[config.mk]
export PLATFORM = asap7
export DESIGN_NAME = seq_mult
export DESIGN_NICKNAME = d
export VERILOG_FILES = /design/src/rtl/seq_mult.sv
export SDC_FILE = /design/constraint.sdc
export NUM_CORES = 1
export LEC_CHECK = 0
export BUFFER_PORTS_ARGS = -buffer_cell BUFx2_ASAP7_75t_R
export CAP_MARGIN = 10
export CORE_ASPECT_RATIO = 1.4
export CORE_MARGIN = 1
export CORE_UTILIZATION = 54
export CORNER = TC
export CTS_CLUSTER_SIZE = 12
export DETAILED_ROUTE_END_ITERATION = 16
export PLACE_DENSITY_LB_ADDON = 0.05
export RECOVER_POWER = 50
export SKIP_CTS_REPAIR_TIMING = 1
export SYNTH_ARGS = -nofsm -noshare
export SYNTH_HDL_FRONTEND = slang
export SYNTH_SLANG_ARGS = --single-unit
[constraint.sdc]
# times in ps, capacitances in fF
create_clock -name Clk -period 355 [get_ports Clk]
set_input_delay 71 -clock Clk [delete_from_list [all_inputs] [get_ports Clk]]
set_output_delay 71 -clock Clk [all_outputs]
set_load 1 [all_outputs]
[src/rtl/seq_mult.sv]
// Sequential shift-and-add multiplier, one multiplier bit per cycle.
// Ports: Clk, Rst (async high) | Start, Signed_Mode, A, B in | Busy, Done, P out.
module seq_mult #(
  parameter int WIDTH = 8
) (
  input  logic               Clk,
  input  logic               Rst,
  input  logic               Start,
  input  logic               Signed_Mode,
  input  logic [WIDTH-1:0]   A,
  input  logic [WIDTH-1:0]   B,
  output logic               Busy,
  output logic               Done,
  output logic [2*WIDTH-1:0] P
);

  localparam int CW = $clog2(WIDTH + 1);

  typedef enum logic [1:0] {
    IDLE,
    RUN,
    DONE
  } state_t;

  state_t state;
  state_t state_nx;

  logic [WIDTH-1:0]   mcand;
  logic [2*WIDTH:0]   acc;
  logic [CW-1:0]      cnt;
  logic               neg;

  logic [WIDTH-1:0]   amag;
  logic [WIDTH-1:0]   bmag;
  logic [WIDTH:0]     upper;
  logic [2*WIDTH:0]   acc_nx;
  logic [2*WIDTH-1:0] res;
  logic [2*WIDTH-1:0] res_nx;
  logic               load;
  logic               last;

  // Most negative input wraps to 2^(WIDTH-1), which is exactly the
  // unsigned magnitude we want.
  assign amag = (Signed_Mode && A[WIDTH-1]) ? -A : A;
  assign bmag = (Signed_Mode && B[WIDTH-1]) ? -B : B;

  assign load = Start && (state != RUN);
  assign last = (state == RUN) && (cnt == CW'(1));

  // Add and shift fused: carry lands in the top bit of the upper part
  // and is shifted down into the product in the same edge.
  assign upper  = acc[0] ? acc[2*WIDTH:WIDTH] + {1'b0, mcand}
                         : acc[2*WIDTH:WIDTH];
  assign acc_nx = {1'b0, upper, acc[WIDTH-1:1]};
  assign res    = acc_nx[2*WIDTH-1:0];
  assign res_nx = neg ? -res : res;

  assign Busy = (state == RUN);
  assign Done = (state == DONE);

  always_ff @(posedge Clk or posedge Rst) begin
    if (Rst) begin
      state <= IDLE;
    end else begin
      state <= state_nx;
    end
  end

  always_comb begin
    state_nx = state;
    unique case (state)
      IDLE: if (Start) state_nx = RUN;
      RUN:  if (last) state_nx = DONE;
      DONE: state_nx = Start ? RUN : IDLE;
      default: state_nx = IDLE;
    endcase
  end

  always_ff @(posedge Clk or posedge Rst) begin
    if (Rst) begin
      mcand <= '0;
      acc   <= '0;
      cnt   <= '0;
      neg   <= 1'b0;
      P     <= '0;
    end else if (load) begin
      mcand <= amag;
      acc   <= {{(WIDTH + 1){1'b0}}, bmag};
      cnt   <= CW'(WIDTH);
      neg   <= Signed_Mode & (A[WIDTH-1] ^ B[WIDTH-1]);
    end else if (state == RUN) begin
      acc <= acc_nx;
      cnt <= cnt - CW'(1);
      if (last) P <= res_nx;
    end
  end

endmodule

[asap7_excerpts/config.mk]
# Some lines of asap7/config.mk
# The design's config.mk overrides what is set with ?=.
export DONT_USE_CELLS          = *x1p*_ASAP7* *xp*_ASAP7*
export DONT_USE_CELLS          += SDF* ICG*
export PLACE_DENSITY ?= 0.60
export MIN_ROUTING_LAYER       ?= M2
export MIN_CLK_ROUTING_LAYER   ?= M4
export MAX_ROUTING_LAYER       ?= M7
[asap7_excerpts/tech.lef]
# Some lines of asap7/lef/asap7_tech_1x_201209.lef
LAYER M1
  TYPE ROUTING ;
  DIRECTION VERTICAL ;
  PITCH 0.036 ;
  WIDTH 0.018 ;
END M1
LAYER M2
  TYPE ROUTING ;
  DIRECTION HORIZONTAL ;
  WIDTH 0.018 ;
  PITCH 0.045 0.036 ;
END M2
LAYER M3
  TYPE ROUTING ;
  DIRECTION VERTICAL ;
  PITCH 0.036 ;
  WIDTH 0.018 ;
END M3
LAYER M4
  TYPE ROUTING ;
  DIRECTION HORIZONTAL ;
  PITCH 0.048 ;
  WIDTH 0.024 ;
END M4
LAYER M5
  TYPE ROUTING ;
  DIRECTION VERTICAL ;
  PITCH 0.048 ;
  WIDTH 0.024 ;
END M5
LAYER M6
  TYPE ROUTING ;
  DIRECTION HORIZONTAL ;
  PITCH 0.064 ;
  WIDTH 0.032 ;
END M6
LAYER M7
  TYPE ROUTING ;
  DIRECTION VERTICAL ;
  PITCH 0.064 ;
  WIDTH 0.032 ;
  TYPE ROUTING ;
  DIRECTION VERTICAL ;
END M7
# Some lines of asap7/lef/asap7sc7p5t_28_R_1x_220121a.lef
SITE asap7sc7p5t
  CLASS CORE ;
  SIZE 0.054 BY 0.270 ;
END asap7sc7p5t
[asap7_excerpts/setRC.tcl]
# Some lines of asap7/setRC.tcl
# kohm/um and fF/um, for estimates until the routed wires are extracted.
set_layer_rc -layer M2 -resistance 4.62311E-02 -capacitance 1.84542E-01
set_layer_rc -layer M3 -resistance 3.63251E-02 -capacitance 1.53955E-01
set_layer_rc -layer M4 -resistance 2.03083E-02 -capacitance 1.89434E-01
set_layer_rc -layer M5 -resistance 1.93005E-02 -capacitance 1.71593E-01
set_layer_rc -layer M6 -resistance 1.18619E-02 -capacitance 1.76146E-01
set_layer_rc -layer M7 -resistance 1.25311E-02 -capacitance 1.47030E-01
set_wire_rc -signal -resistance 3.23151E-02 -capacitance 1.73323E-01
set_wire_rc -clock -resistance 5.13971E-02 -capacitance 1.44549E-01
[asap7_excerpts/cells.lib]
/* Parts of the Liberty data used for synthesis and timing (excerpt, values as in the source). It
   holds, for a selection of cell families, the type with the most total area after synthesis (run
   1). It also covers part of the worst setup path after layout (run 1). Delay tables are given for
   some arcs of that path, cut to the rows and columns near its slews and loads. Of an arc's
   conditions, only those that set its delay on the path are kept. Units and nominal conditions, the
   same in each file, are given once. Everything else is left out. */
/* asap7/lib/NLDM/asap7sc7p5t_AO_RVT_TT_nldm_211120.lib.gz */
library (asap7sc7p5t_AO_RVT_TT_nldm_211120) {
  delay_model : table_lookup;
  capacitive_load_unit (1,ff);
  leakage_power_unit : "1pW";
  time_unit : "1ps";
  voltage_unit : "1V";
  input_threshold_pct_fall : 50;
  input_threshold_pct_rise : 50;
  nom_temperature : 25;
  nom_voltage : 0.7;
  output_threshold_pct_fall : 50;
  output_threshold_pct_rise : 50;
  slew_lower_threshold_pct_fall : 10;
  slew_lower_threshold_pct_rise : 10;
  slew_upper_threshold_pct_fall : 90;
  slew_upper_threshold_pct_rise : 90;
  operating_conditions (PVT_0P7V_25C) {
    process : 1;
    temperature : 25;
    voltage : 0.7;
  }
  cell (AO21x1_ASAP7_75t_R) {
    area : 0.08748;
    leakage_power () {
      value : 121.333;
    }
    pin (Y) {
      direction : output;
      function : "(A1 * A2) + (B)";
    }
    pin (A1) {
      direction : input;
      capacitance : 0.556025;
    }
    pin (A2) {
      direction : input;
      capacitance : 0.57002;
    }
    pin (B) {
      direction : input;
      capacitance : 0.570737;
    }
  }
}
/* asap7/lib/NLDM/asap7sc7p5t_OA_RVT_TT_nldm_211120.lib.gz */
library (asap7sc7p5t_OA_RVT_TT_nldm_211120) {
  lu_table_template (delay_template_7x7_x1) {
    variable_1 : input_net_transition;
    variable_2 : total_output_net_capacitance;
  }
  cell (OA21x2_ASAP7_75t_R) {
    area : 0.10206;
    leakage_power () {
      value : 177.822;
    }
    pin (Y) {
      direction : output;
      function : "(A1 * B) + (A2 * B)";
    }
    pin (A1) {
      direction : input;
      capacitance : 0.554684;
    }
    pin (A2) {
      direction : input;
      capacitance : 0.584891;
    }
    pin (B) {
      direction : input;
      capacitance : 0.572654;
    }
  }
  cell (OA222x2_ASAP7_75t_R) {
    area : 0.17496;
    pin (Y) {
      direction : output;
      function : "(A1 * B1 * C1) + (A1 * B1 * C2) + (A1 * B2 * C1) + (A1 * B2 * C2) + (A2 * B1 * C1) + (A2 * B1 * C2) + (A2 * B2 * C1) + (A2 * B2 * C2)";
      timing () {
        related_pin : "B1";
        timing_sense : positive_unate;
        timing_type : combinational;
        when : "(!A1 * A2 * !B2 * !C1 * C2)";
        cell_fall (delay_template_7x7_x1) {
          index_1 ("10, 20, 40");
          index_2 ("1.44, 2.88");
          values ( \
            "31.4457, 35.489", \
            "34.4198, 38.4557", \
            "41.1008, 45.1259" \
          );
        }
      }
    }
    pin (A1) {
      direction : input;
      capacitance : 0.589071;
    }
    pin (A2) {
      direction : input;
      capacitance : 0.54543;
    }
    pin (B1) {
      direction : input;
      capacitance : 0.544597;
    }
    pin (B2) {
      direction : input;
      capacitance : 0.498912;
    }
    pin (C1) {
      direction : input;
      capacitance : 0.548482;
    }
    pin (C2) {
      direction : input;
      capacitance : 0.515187;
    }
  }
}
/* asap7/lib/NLDM/asap7sc7p5t_SEQ_RVT_TT_nldm_220123.lib */
library (asap7sc7p5t_SEQ_RVT_TT_nldm_220123) {
  lu_table_template (delay_template_7x7) {
    variable_1 : input_net_transition;
    variable_2 : total_output_net_capacitance;
  }
  cell (DFFASRHQNx1_ASAP7_75t_R) {
    area : 0.37908;
    leakage_power () {
      value : 288.555;
    }
    pin (QN) {
      direction : output;
      function : "IQN";
      timing () {
        related_pin : "CLK";
        timing_sense : non_unate;
        timing_type : rising_edge;
        cell_fall (delay_template_7x7) {
          index_1 ("10, 20, 40, 80");
          index_2 ("2.88, 5.76, 11.52");
          values ( \
            "68.9454, 82.3745, 103.994", \
            "72.3062, 85.7377, 107.359", \
            "77.9739, 91.4094, 113.046", \
            "86.1947, 99.6339, 121.274" \
          );
        }
      }
    }
    pin (CLK) {
      direction : input;
      capacitance : 0.462899;
    }
    pin (D) {
      direction : input;
      capacitance : 0.561679;
    }
    pin (RESETN) {
      direction : input;
      capacitance : 0.73979;
    }
    pin (SETN) {
      direction : input;
      capacitance : 1.07945;
    }
    ff (IQN,IQNN) {
      clear : "!SETN";
      clocked_on : "CLK";
      next_state : "!D";
      preset : "!RESETN";
    }
  }
}
/* asap7/lib/NLDM/asap7sc7p5t_SIMPLE_RVT_TT_nldm_211120.lib.gz */
library (asap7sc7p5t_SIMPLE_RVT_TT_nldm_211120) {
  lu_table_template (delay_template_7x7_x1) {
    variable_1 : input_net_transition;
    variable_2 : total_output_net_capacitance;
  }
  cell (NAND2x1_ASAP7_75t_R) {
    area : 0.08748;
    leakage_power () {
      value : 91.2355;
    }
    pin (Y) {
      direction : output;
      function : "(!A) + (!B)";
    }
    pin (A) {
      direction : input;
      capacitance : 0.990183;
    }
    pin (B) {
      direction : input;
      capacitance : 0.990331;
    }
  }
  cell (OR5x1_ASAP7_75t_R) {
    area : 0.11664;
    pin (Y) {
      direction : output;
      function : "(A) + (B) + (C) + (D) + (E)";
      timing () {
        related_pin : "C";
        timing_sense : positive_unate;
        timing_type : combinational;
        cell_fall (delay_template_7x7_x1) {
          index_1 ("10, 20, 40, 80");
          index_2 ("0.72, 1.44, 2.88");
          values ( \
            "44.1317, 48.6544, 55.9246", \
            "46.1618, 50.6988, 57.9767", \
            "50.0224, 54.5835, 61.8386", \
            "56.4011, 61.1034, 68.5777" \
          );
        }
      }
    }
    pin (A) {
      direction : input;
      capacitance : 0.516661;
    }
    pin (B) {
      direction : input;
      capacitance : 0.469667;
    }
    pin (C) {
      direction : input;
      capacitance : 0.468006;
    }
    pin (D) {
      direction : input;
      capacitance : 0.468636;
    }
    pin (E) {
      direction : input;
      capacitance : 0.505944;
    }
  }
  cell (XNOR2x1_ASAP7_75t_R) {
    area : 0.17496;
    pin (Y) {
      direction : output;
      function : "(A * B) + (!A * !B)";
      timing () {
        related_pin : "B";
        timing_sense : positive_unate;
        timing_type : combinational;
        when : "A";
        cell_fall (delay_template_7x7_x1) {
          index_1 ("10, 20");
          index_2 ("2.88, 5.76");
          values ( \
            "26.0556, 34.4887", \
            "29.5674, 38.0097" \
          );
        }
      }
    }
    pin (A) {
      direction : input;
      capacitance : 1.51956;
    }
    pin (B) {
      direction : input;
      capacitance : 1.51635;
    }
  }
  cell (XOR2x2_ASAP7_75t_R) {
    area : 0.16038;
    leakage_power () {
      value : 239.295;
    }
    pin (Y) {
      direction : output;
      function : "(A * !B) + (!A * B)";
    }
    pin (A) {
      direction : input;
      capacitance : 0.920837;
    }
    pin (B) {
      direction : input;
      capacitance : 0.972031;
    }
  }
}
**Cells and area after synthesis (run 1), for the excerpt's cell types**

Cells by type:

| library cell | number | total area (sq um) |
|---|---|---|
| DFFASRHQNx1 | 47 | 17.817 |
| XOR2x2 | 18 | 2.887 |
| AO21x1 | 31 | 2.712 |
| NAND2x1 | 28 | 2.449 |
| OA21x2 | 21 | 2.143 |
| OR5x1 | 2 | 0.233 |
| OA222x2 | 1 | 0.175 |
| XNOR2x1 | 1 | 0.175 |
| other types (34) | 235 | 22.891 |
| total | 384 | 51.482 |

**Worst setup path after layout (run 1), arc by arc**

Loads are pin plus wire capacitance. Wire resistance can move a delay away from a plain table lookup.

- Kind: register to register
- Launch clock arrival: 58.9 ps

Arcs:

| library cell | timing arc | edge in and out | wire delay to the input (ps) | input slew (ps) | load capacitance (fF) | arc delay (ps) |
|---|---|---|---|---|---|---|
| DFFASRHQNx1 | CLK -> QN | rise -> fall | 0.0 | 28.8 | 3.58 | 77.9 |
| BUFx3 | A -> Y | fall -> fall | 0.3 | 43.9 | 2.20 | 30.3 |
| OA222x2 | B1 -> Y | fall -> fall | 0.1 | 11.0 | 1.55 | 32.0 |
| OR3x1 | C -> Y | fall -> fall | 0.1 | 14.4 | 2.09 | 36.2 |
| OR5x1 | C -> Y | fall -> fall | 0.2 | 21.7 | 0.53 | 45.3 |
| OA211x2 | B -> Y | fall -> fall | 0.0 | 14.4 | 1.75 | 39.1 |
| XNOR2x1 | B -> Y | fall -> fall | 0.1 | 16.5 | 3.77 | 30.8 |
| OR4x1 | B -> Y | fall -> fall | 0.5 | 35.5 | 0.44 | 39.5 |
| OA211x2 | B -> Y | fall -> fall | 0.0 | 14.2 | 0.73 | 36.2 |

- Arrival: 427.6 ps
- Required time: 409.2 ps
- Path slack: -18.4 ps

==> results of run 1 <==
## state kept, by name, indices dropped and copies added (netlist names)
signal	flops
P	16
acc	16
mcand	8
cnt	4
state	2
neg	1
## cell families (layout without fill, tap and decap cells)
group                      count (synthesis)  after routing  share of synthesized area, %
and+or+nand+nor                          127            127                         22.63
DFF                                       47             47                         34.61
other                                      1             47                       0.08496
xor gates and xnor gates                  31             31                         9.686
AOI/OAI and AO/OA                        106            106                         24.02
buffers and inverters                     68            139                         7.816
adders and majority gates                  4              4                         1.161
## through the flow
stage	std cells	setup TNS (ps)	setup WS [ps]	utilization (%)
6_report	585	-54.88	-18.40	66.92
4_1_cts	579	-51.94	-16.77	66.37
2_1_floorplan	430	-28.23	-15.94	-
3_3_place_gp	571	-13.00	-8.397	65.30
3_5_place_dp	571	-31.09	-12.34	65.30
5_1_grt	585	-103.1	-26.28	66.92
## area by class of cell
cell class | instances | area (um2)
inverter | 40 | 1.779
fill | 529 | 30.79
clock buffer | 5 | 0.5103
tap | 84 | 2.449
clock inverter | 3 | 0.4811
tie | 47 | 2.056
sequential | 47 | 17.82
timing repair buffer | 91 | 7.582
multi-input combinational | 268 | 29.61
## cell usage in the layout (no fill, tap or decap), types with 2 or more instances in the layout
master       count
AOI211x1         2
OA21x2          21
AOI21x1          2
OR3x1           22
AND4x1           3
AND4x2           2
OA211x2         13
BUFx4            5
AO22x1           2
AOI221x1         3
DFFASRHQNx1     47
NAND2x1         28
BUFx3           50
OR2x2           11
INVx2            2
OR5x1            2
NOR2x1          13
AND3x1          24
OAI21x1         14
AOI22x1          2
BUFx6f           3
BUFx2           38
AND5x1           2
XNOR2x2         12
AO21x1          31
TIEHIx1         47
AND2x2          12
AO221x1          4
NOR3x1           3
INVx1           38
MAJx2            3
OR4x1            3
XOR2x2          18
OAI22x1          5
OA22x2           2
## per-layer routing
layer  wire length, um  part of all wire [%]  up-vias
M4                  67                   7.1       17
M3                 507                    53      154
M6                   0                     0        0
M5                  15                   1.6        0
M1                   -                     -     1500
M7                   0                     0        -
M2                 360                    38     2087
## report_power, final
group / leakage [nW] / total, mW / switching (mW) / internal [mW]
Sequential: 8.26 / 0.342 / 0.0732 / 0.269
Clock: 0.918 / 0.0856 / 0.0552 / 0.0303
Combinational: 34.0 / 0.959 / 0.433 / 0.526
## how the worst min path moves through the flow
stage                to   start
5_1_grt        mcand[0]    A[0]
6_report       mcand[0]    A[0]
3_3_place_gp     cnt[1]  cnt[1]
3_5_place_dp     cnt[1]  cnt[1]
2_1_floorplan    cnt[1]  cnt[1]
4_1_cts        mcand[0]    A[0]
==> impl_results.md, run 1 <==
* Status: finished with violations
* Failing checks: slew limit, setup timing
* Yosys top cell area share at 34.61%
* Period minus WS final at 373.4 ps
* Clock buffer depth at 2
* DRC viols at 0
* Final setup viols at 5
* Rel. slew slack at -22.87%
* Layout Skew at 4.071 ps
* Count leader, synth: DFFASRHQNx1
* First-pass iteration count of the detailed router at 4
* R2R setup slack at -18 ps
* Post-synthesis sequential area ratio at 34.61%
* Leak at 43.21 nW
* Latest clock arrival within the worst-skew pair at 59 ps
* CP Launch Point: acc[9]
* Core area at 93.08 um2
* DRT Wirelength at 950 um
* Ant diodes at 0
* Clock sinks at 47
* Critical Path End: P[14]
* Vias in the first global route at 3558
* CP cell instances: BUFx3, OA222x2, OR3x1, OR5x1, OA211x2, XNOR2x1, OR4x1, OA211x2
* Cells after synthesis at 384
* Synthesized cell area at 51.48 um2
* Synth Area per Inst at 0.1341 um2
* Yosys warning total at 1
* Crit. path cell count at 8
* Pwr Total at 1.387 mW
* Area after DPL at 60.78 um2
* VDD IR max at 7076 uV
* First-pass GRT wire length at 1568 um
* Fin nets at 521
* Final worst slack at -18.40 ps
* IO Pins at 38
* Req. time, crit path at 409 ps
* Final Hold Vio Count at 0
* Die height at 13.55 um
* DP Wirelength at 751.2 um
* CP max FO at 5
* I/O Buffers at 37
* Top FF cell, synth: DFFASRHQNx1
* Worst setup SP type: flop
* Chip width at 10.25 um
* TritonCTS clock tree: done
* Grt M4 use at 2.338%
* Via count at 3758
* Yosys cell types at 42
* Grt peak-use layer: M2
* CTS root buf: BUFx4
* Hold_ws at 33.93 ps
* Worst reg2reg path startpoint: acc[9]
* Critical Path End Type: flop
* Crit path kind: flop to flop
* Die area at 138.9 um2
* Asr flop ratio synth at 100.0%
* # rows at 42
* Area leader, netlist: DFFASRHQNx1
* Slowest-stage cell, CP: DFFASRHQNx1
* Largest net degree at the start of global routing at 48
* Top area cells in the synthesized netlist: DFFASRHQNx1 (35%), XOR2x2 (5.6%), AO21x1 (5.3%)
* Vias/cell at 6.424
* HP Class: input port to flop
* Initial Util at 55.31%
* Routability cong. at 0.5268
* Cell area after layout at 62.29 um2
* Reg2Reg Depth at 8
* CTS Buf Count at 5
* WHS Path Cells at 2
* Share of layout cells above drive strength 1 at 40.32%
* CP Buf/Inv Count at 1
* Maximum clock frequency at 2.678 GHz
* Drt wl/cell at 1.624 um
* RSZ-0062 raised after global routing: yes
* Antenna viol nets, final at 0
* Family with the most delay on the worst path: simple AND/OR/NAND/NOR gates
* Area Overhead vs Synth at 20.99%
* CP Data Arrival Time at 428 ps
* Clock-pin slew on the worst setup and hold paths at 29 ps
* M2 Track Usage GR at 19.02%
* M3 Use GR at 18.97%
* Htree depth at 2
* Iter 0 DRT Violations at 49
* Most frequent CP cell: OA211x2
* Worst Tran Pin Value at 393.2 ps
* GRT Util Overall at 8.716%
* PD cells at 22270 nW/um2
* Fin. max-slew vios at 48
* Max_cap viols at 0
* Reg-to-Reg End: P[14]
* Final period util at 105.2%
* Congestion Overflow GR at 0
* Count of state elements after synthesis at 47
* Post-synth top cells: DFFASRHQNx1 (47), INVx1 (40), AO21x1 (31)
* Worst path max stage delay at 78 ps
(Power assumes the default switching activity.)
==> run 2, diff against run 1 <==
ABC_AREA = 1   (was not set)
==> run 2 against run 1 <==
Against the previous run:
- the run ends with slew limit unresolved
- global-route usage is 0.52 points lower
- worst hold slack better by 1.6 ps
- final area is 5.0% lower
- synthesized area is 2.1% lower
- via count is 11% lower
==> impl_results.md, run 2 <==
* Status: finished with violations
* Failing checks: slew limit
* Congestion Overflow GR at 0 (unchanged)
* Post-synth top cells: INVx1 (63), NOR2x1 (53), DFFASRHQNx1 (47)
* XOR/XNOR Fraction of Synth Area at 11.89% (+2.2 points)
* Reg-to-Reg End: P[14]
* Asr flop ratio synth at 100.0% (unchanged)
* Post-synthesis sequential area ratio at 35.36% (+0.75 points)
* Reg2Reg Depth at 13 (+5)
* Initial Util at 54.86% (-0.45 points)
* Largest net degree at the start of global routing at 48 (unchanged)
* Core area at 91.85 um2 (-1.3%)
* Latest clock arrival within the worst-skew pair at 59 ps (about the same)
* Regs by FF count: P x16, acc x16, mcand x8
* Iter 0 DRT Violations at 66 (+35%)
* DP Wirelength at 666.4 um (-11%)
* Largest family of logic cells by synthesized area: simple AND/OR/NAND/NOR gates
* Top area cells in the synthesized netlist: DFFASRHQNx1 (35%), NOR2x1 (9.2%), XOR2x2 (8.3%)
* Area Overhead vs Synth at 17.39%
* Rel. slew slack at -24.36% (-1.5 points)
* Setup TNS at 0 ps (+54.88 ps)
* Fin nets at 505 (-3.1%)
* TritonCTS clock tree: done
* Adder-cell share of the synthesized area at 0.4051% (-0.76 points)
* Req. time, crit path at 395 ps (-14 ps)
* Period minus WS final at 346.5 ps (-26.86 ps)
* PD cells at 19410 nW/um2 (-13%)
* Vias in the first global route at 3278 (-7.9%)
* Slowest-stage cell, CP: DFFASRHQNx1
* HP Class: input port to flop
* Final setup viols at 0 (-5)
* Chip width at 10.16 um (-0.86%)
* Htree depth at 2 (unchanged)
* First-pass iteration count of the detailed router at 2 (-2)
* Synthesized cell area at 50.39 um2 (-2.1%)
* CP Buf/Inv Count at 1 (unchanged)
* Crit path kind: flop to flop
* Drt wl/cell at 1.466 um (-9.7%)
* Max_cap viols at 0 (unchanged)
* CP max FO at 3 (-2)
* Die area at 136.5 um2 (-1.8%)
* Die height at 13.43 um (-0.91%)
* RSZ-0062 raised after global routing: yes
* Count leader, synth: INVx1
* Clock buffer depth at 2 (unchanged)
* Yosys top cell area share at 35.36% (+0.75 points)
* Pwr Total at 1.148 mW (-17%)
* Leak at 39.41 nW (-8.8%)
* Most frequent CP cell: NOR2x2
* Critical Path End: P[14]
* CTS Buf Count at 5 (unchanged)
* Synth Area per Inst at 0.1305 um2 (-2.6%)
* FILL cells at 541 (+2.3%)
* Routability cong. at 0.5334 (+1.3%)
* Critical Path End Type: flop
* First-pass GRT wire length at 1452 um (-7.4%)
* CP Launch Point: acc[8]
* GRT Util Overall at 8.194% (-0.52 points)
* Maximum clock frequency at 2.886 GHz (+7.8%)
* Placed Instances at 553 (-3.2%)
* CP cell instances: NOR2x2, FAx1, INVx1, NAND2x1, NAND2x1, OAI21x1, NOR2x2, NAND2x2, NOR2x2, NOR2x2, NOR2x1, XOR2x2, OAI21x1
* Top FF cell, synth: DFFASRHQNx1
* Crit. path cell count at 13 (+5)
* Via count at 3351 (-11%)
* WL M2 at 308 um (-14%)
* M3 wire length at 448 um (-12%)
* Clock sinks at 47 (unchanged)
* Simple-Gate Fraction of Synth Area at 22.05% (-0.58 points)
* Yosys cell types at 32 (-24%)
* Final Hold Vio Count at 0 (unchanged)
* DRC viols at 0 (unchanged)
* Yosys warning total at 1 (unchanged)
* R2R setup slack at 8 ps (+27 ps)
* # rows at 42 (unchanged)
* Family with the most delay on the worst path: simple AND/OR/NAND/NOR gates
* Compound-Gate Fraction of Synth Area at 22.05% (-2.0 points)
* Antenna viol nets, final at 0 (unchanged)
* Final non-filler cell total at 569 (-2.7%)
* Clock-pin slew on the worst setup and hold paths at 26 ps (-2 ps)
* CP Data Arrival Time at 386 ps (-41 ps)
* Worst Tran Pin Value at 398.0 ps (+4.784 ps)
* Ant diodes at 0 (unchanged)
* Cells after synthesis at 386 (+0.52%)
* Worst reg2reg path startpoint: acc[8]
* M4 wire length at 58 um (-13%)
* Leading cell type in the layout, fill and taps excluded: INVx1
* DRT Wirelength at 834 um (-12%)
* Area leader, netlist: DFFASRHQNx1
* Final period util at 97.62% (-7.6 points)
* IO Pins at 38 (unchanged)
* Worst setup SP type: flop
* Most frequent cells in the layout: INVx1 (60), NOR2x1 (53), DFFASRHQNx1 (47), TIEHIx1 (47), AO21x1 (43)
* Fin. max-slew vios at 48 (unchanged)
* Vias/cell at 5.889 (-8.3%)
* I/O Buffers at 37 (unchanged)
* Share of layout cells above drive strength 1 at 26.39% (-14 points)
* Layout Skew at 3.656 ps (-0.4154 ps)
* Count of state elements after synthesis at 47 (unchanged)
* CTS root buf: BUFx4
* Worst path max stage delay at 70 ps (-7 ps)
* VDD IR max at 5746 uV (-19%)
==> run 2: through the flow <==
step | worst slack (ps) | utilization (%) | area [um2] | hold slack, ps
after floorplan | 3.438 | - | 52.40 | 57.51
after global placement | 9.881 | 62.68 | 57.58 | 59.89
after detailed placement | 4.681 | 62.68 | 57.58 | 60.99
after CTS | 4.394 | 63.62 | 58.44 | 34.55
after global routing | -7.663 | 64.40 | 59.15 | 31.92
final | 8.453 | 64.40 | 59.15 | 35.55
==> run 2: per-layer routing <==
layer | share of wire (%) | vias up | GRT usage (%)
M1 | - | 1367 | -
M7 | 0 | - | 0
M2 | 37 | 1860 | 17.47
M6 | 0 | 0 | 0
M5 | 2.3 | 0 | 2.110
M4 | 7.0 | 22 | 2.624
M3 | 54 | 102 | 17.63
==> run 2: worst register-to-register path: stages (launching register included) <==
cell and delay, ps:
DFFASRHQNx1 70, NOR2x2 21, FAx1 24, INVx1 25
NAND2x1 24, NAND2x1 14, OAI21x1 27, NOR2x2 21
NAND2x2 18, NOR2x2 15, NOR2x2 15, NOR2x1 15
XOR2x2 28, OAI21x1 12
==> run 2: layout make-up <==
class	instances	area (um2)	share of cell area, %
Multi-Input combinational cell	260	28.42	48.04
Sequential cell	47	17.82	30.12
Timing Repair Buffer	60	4.753	8.035
Inverter	63	2.799	4.733
Tap cell	84	2.449	4.141
Tie cell	47	2.056	3.475
Clock buffer	7	0.7582	1.282
Clock inverter	1	0.1021	0.1725
==> run 2: power breakdown <==
part | internal, mW | leakage, nW | switching [mW]
Sequential | 0.248 | 7.84 | 0.0766
Combinational | 0.352 | 30.5 | 0.380
Clock | 0.0396 | 1.03 | 0.0515
==> run 2: worst min path at each step <==
stage	from	endpoint	slack (ps)	cells past startpoint
final	B[0]	acc[0]	36	2
after global routing	B[0]	acc[0]	32	2
after CTS	A[0]	mcand[0]	35	2
after detailed placement	acc[3]	acc[3]	61	1
after global placement	acc[3]	acc[3]	60	1
after floorplan	acc[3]	acc[3]	58	1
==> run 2: cell families after synthesis <==
logic type,after synthesis
adders and majority gates,1
other,1
AOI/OAI and AO/OA,105
and+or+nand+nor,117
buffers and inverters,78
DFF,47
xor gates and xnor gates,37
==> run 3, diff against run 2 <==
CORE_UTILIZATION = 25   (was 54)
clock period = 350 ps   (was 355 ps; I/O delays follow)
==> run 3 against run 2 <==
Against the previous run:
- the run still ends with slew limit unresolved
- highest routed layer unchanged
- first-iteration DRC count is 61% lower
- maximum frequency increased by 1.6%
- combinational power increased by 5.5%
- global-route usage fell by 3.1 points
- non-clock buffer count rose by 7
- largest power group unchanged
- sequential share of layout area fell by 0.91 points
- final area increased by 3.1%
==> impl_results.md, run 3 (synthesis results as in run 2) <==
* Status: finished with violations
* Failing checks: slew limit
* Final setup viols at 0 (unchanged)
* Gate power share at 64.8% (+1.0 points)
* Fin nets at 512 (+1.4%)
* DRC viols at 0 (unchanged)
* Leading cell type in the layout, fill and taps excluded: INVx1
* Vias in the first global route at 3268 (-0.31%)
* Latest clock arrival within the worst-skew pair at 60 ps (about the same)
* Largest net degree at the start of global routing at 48 (unchanged)
* Fin. max-slew vios at 48 (unchanged)
* Flop pwr share at 27.1% (-1.1 points)
* # rows at 61 (+45%)
* Slowest-stage cell, CP: DFFASRHQNx1
* Clock Power Share at 8.1% (+0.2 points)
* Clock buffer depth at 2 (unchanged)
* IO Pins at 38 (unchanged)
* Worst path max stage delay at 70 ps (about the same)
* Worst setup SP type: flop
* Regs by FF count: P x16, acc x16, mcand x8
* I/O Buffers at 37 (unchanged)
* FILL cells at 984 (+82%)
* Final period util at 97.44% (-0.18 points)
* First-pass iteration count of the detailed router at 3 (+1)
* Antenna viol nets, final at 0 (unchanged)
* P_int at 0.6680 mW (+4.4%)
* CP cell instances: NOR2x2, FAx1, INVx1, NAND2x1, NAND2x1, OAI21x1, NOR2x2, NAND2x2, NOR2x2, NOR2x2, NOR2x1, XOR2x2, OAI21x1
* Net switching power at 0.5242 mW (+3.1%)
* Drt wl/cell at 1.671 um (+14%)
* Pwr Total at 1.192 mW (+3.9%)
* Area Overhead vs Synth at 21.07%
* CTS Buf Count at 5 (unchanged)
* Hold_ws at 35.09 ps (-0.4638 ps)
* Routability cong. at 0.5085 (-4.7%)
* Most frequent cells in the layout: INVx1 (61), NOR2x1 (53), DFFASRHQNx1 (47), TIEHIx1 (47), AO21x1 (43)
* Vias/cell at 5.440 (-7.6%)
* Maximum clock frequency at 2.932 GHz (+1.6%)
* Req. time, crit path at 392 ps (-3 ps)
* Congestion Overflow GR at 0 (unchanged)
* First-pass GRT wire length at 1660 um (+14%)
* Post-placement setup slack at -0.1870 ps (-4.868 ps)
* Core area at 196.6 um2 (+110%)
* RSZ-0062 raised after global routing: yes
* Final Hold Vio Count at 0 (unchanged)
* Via count at 3340 (-0.33%)
* Switching Share at 43.97% (-0.31 points)
* Setup TNS at 0 ps (unchanged)
* Leak at 40.69 nW (+3.3%)
* Die area at 263.1 um2 (+93%)
* PD cells at 19540 nW/um2 (+0.71%)
* Iter 0 DRT Violations at 26 (-61%)
* TritonCTS clock tree: done
* Layout Skew at 4.186 ps (+0.5299 ps)
* Htree depth at 2 (unchanged)
* Final worst slack at 8.958 ps (+0.5053 ps)
* Max_cap viols at 0 (unchanged)
* Rel. slew slack at -32.67% (-8.3 points)
* CP max FO at 3 (unchanged)
* Placed Instances at 599 (+8.3%)
* DP Wirelength at 825.3 um (+24%)
* GRT Util Overall at 5.063% (-3.1 points)
* VDD IR max at 2992 uV (-48%)
* HP Class: input port to flop
* Chip width at 14.00 um (+38%)
* Crit path kind: flop to flop
* Most frequent CP cell: NOR2x2
* Period minus WS final at 341.0 ps (-5.505 ps)
* DRT Wirelength at 1026 um (+23%)
* Initial Util at 25.64% (-29 points)
* Die height at 18.80 um (+40%)
* Clock-pin slew on the worst setup and hold paths at 26 ps (about the same)
* Final non-filler cell total at 614 (+7.9%)
* Ant diodes at 0 (unchanged)
* Critical Path End Type: flop
* Worst Tran Pin Value at 424.5 ps (+26.58 ps)
* Clock sinks at 47 (unchanged)
* CTS root buf: BUFx4
* Share of layout cells above drive strength 1 at 27.24% (+0.84 points)
* CP Data Arrival Time at 383 ps (-4 ps)
run 3: changes by cell type in the layout (fill, tap and decap cells not counted), sizes merged:
cell | before | now
BUF | 67 | 74
run 3: power groups by stage:
stage | Clock [mW] | Combinational (mW) | Sequential [mW]
after global routing | 0.106 | 0.821 | 0.330
final | 0.0968 | 0.773 | 0.323
after detailed placement | 0 | 0.774 | 0.329
after global placement | 0 | 0.775 | 0.328
after floorplan | 0 | 0.647 | 0.321
after CTS | 0.102 | 0.775 | 0.324
run 3: stage by stage:
| step | util (%) | area, um2 |
|---|---|---|
| 2_1_floorplan | - | 52.40 |
| 3_3_place_gp | 30.27 | 59.50 |
| 3_5_place_dp | 30.27 | 59.50 |
| 4_1_cts | 30.72 | 60.38 |
| 5_1_grt | 31.04 | 61.00 |
| 6_report | 31.04 | 61.00 |
run 3: worst paths after layout:
kind                             to  slack [ps]      from  cells after the start
min in group asynchronous     P[14]         119       Rst                      2
hold / removal             mcand[0]          35      A[0]                      2
setup reg to reg              P[14]           9  mcand[0]                     13
setup / recovery              P[14]           9  mcand[0]                     13
max in group asynchronous    acc[8]         168       Rst                      2
hold reg to reg              acc[3]          58    acc[3]                      1
run 3: final cells by class:
type,instances,area [um2],area share (%)
Clock buffer,7,0.7873,1.291
Clock inverter,1,0.08748,0.1434
Inverter,63,2.785,4.565
Multi-Input combinational cell,260,28.42,46.58
Sequential cell,47,17.82,29.21
Tap cell,122,3.558,5.832
Tie cell,47,2.056,3.370
Timing Repair Buffer,67,5.497,9.011
run 3: layer usage:
| metal | wire length (um) | global-route usage, % |
|---|---|---|
| M7 | 0 | 0 |
| M6 | 0 | 0 |
| M5 | 30 | 1.497 |
| M4 | 45 | 1.544 |
| M3 | 535 | 10.69 |
| M2 | 415 | 10.92 |
run 3: worst max-delay path: cells and delay by family, from the launching register on:
family / cells / cell delay (ps)
flops: 1 / 70
fa+ha+maj: 1 / 24
buf+inv: 1 / 24
simple gates: 8 / 137
compound gates: 2 / 39
xor+xnor: 1 / 28
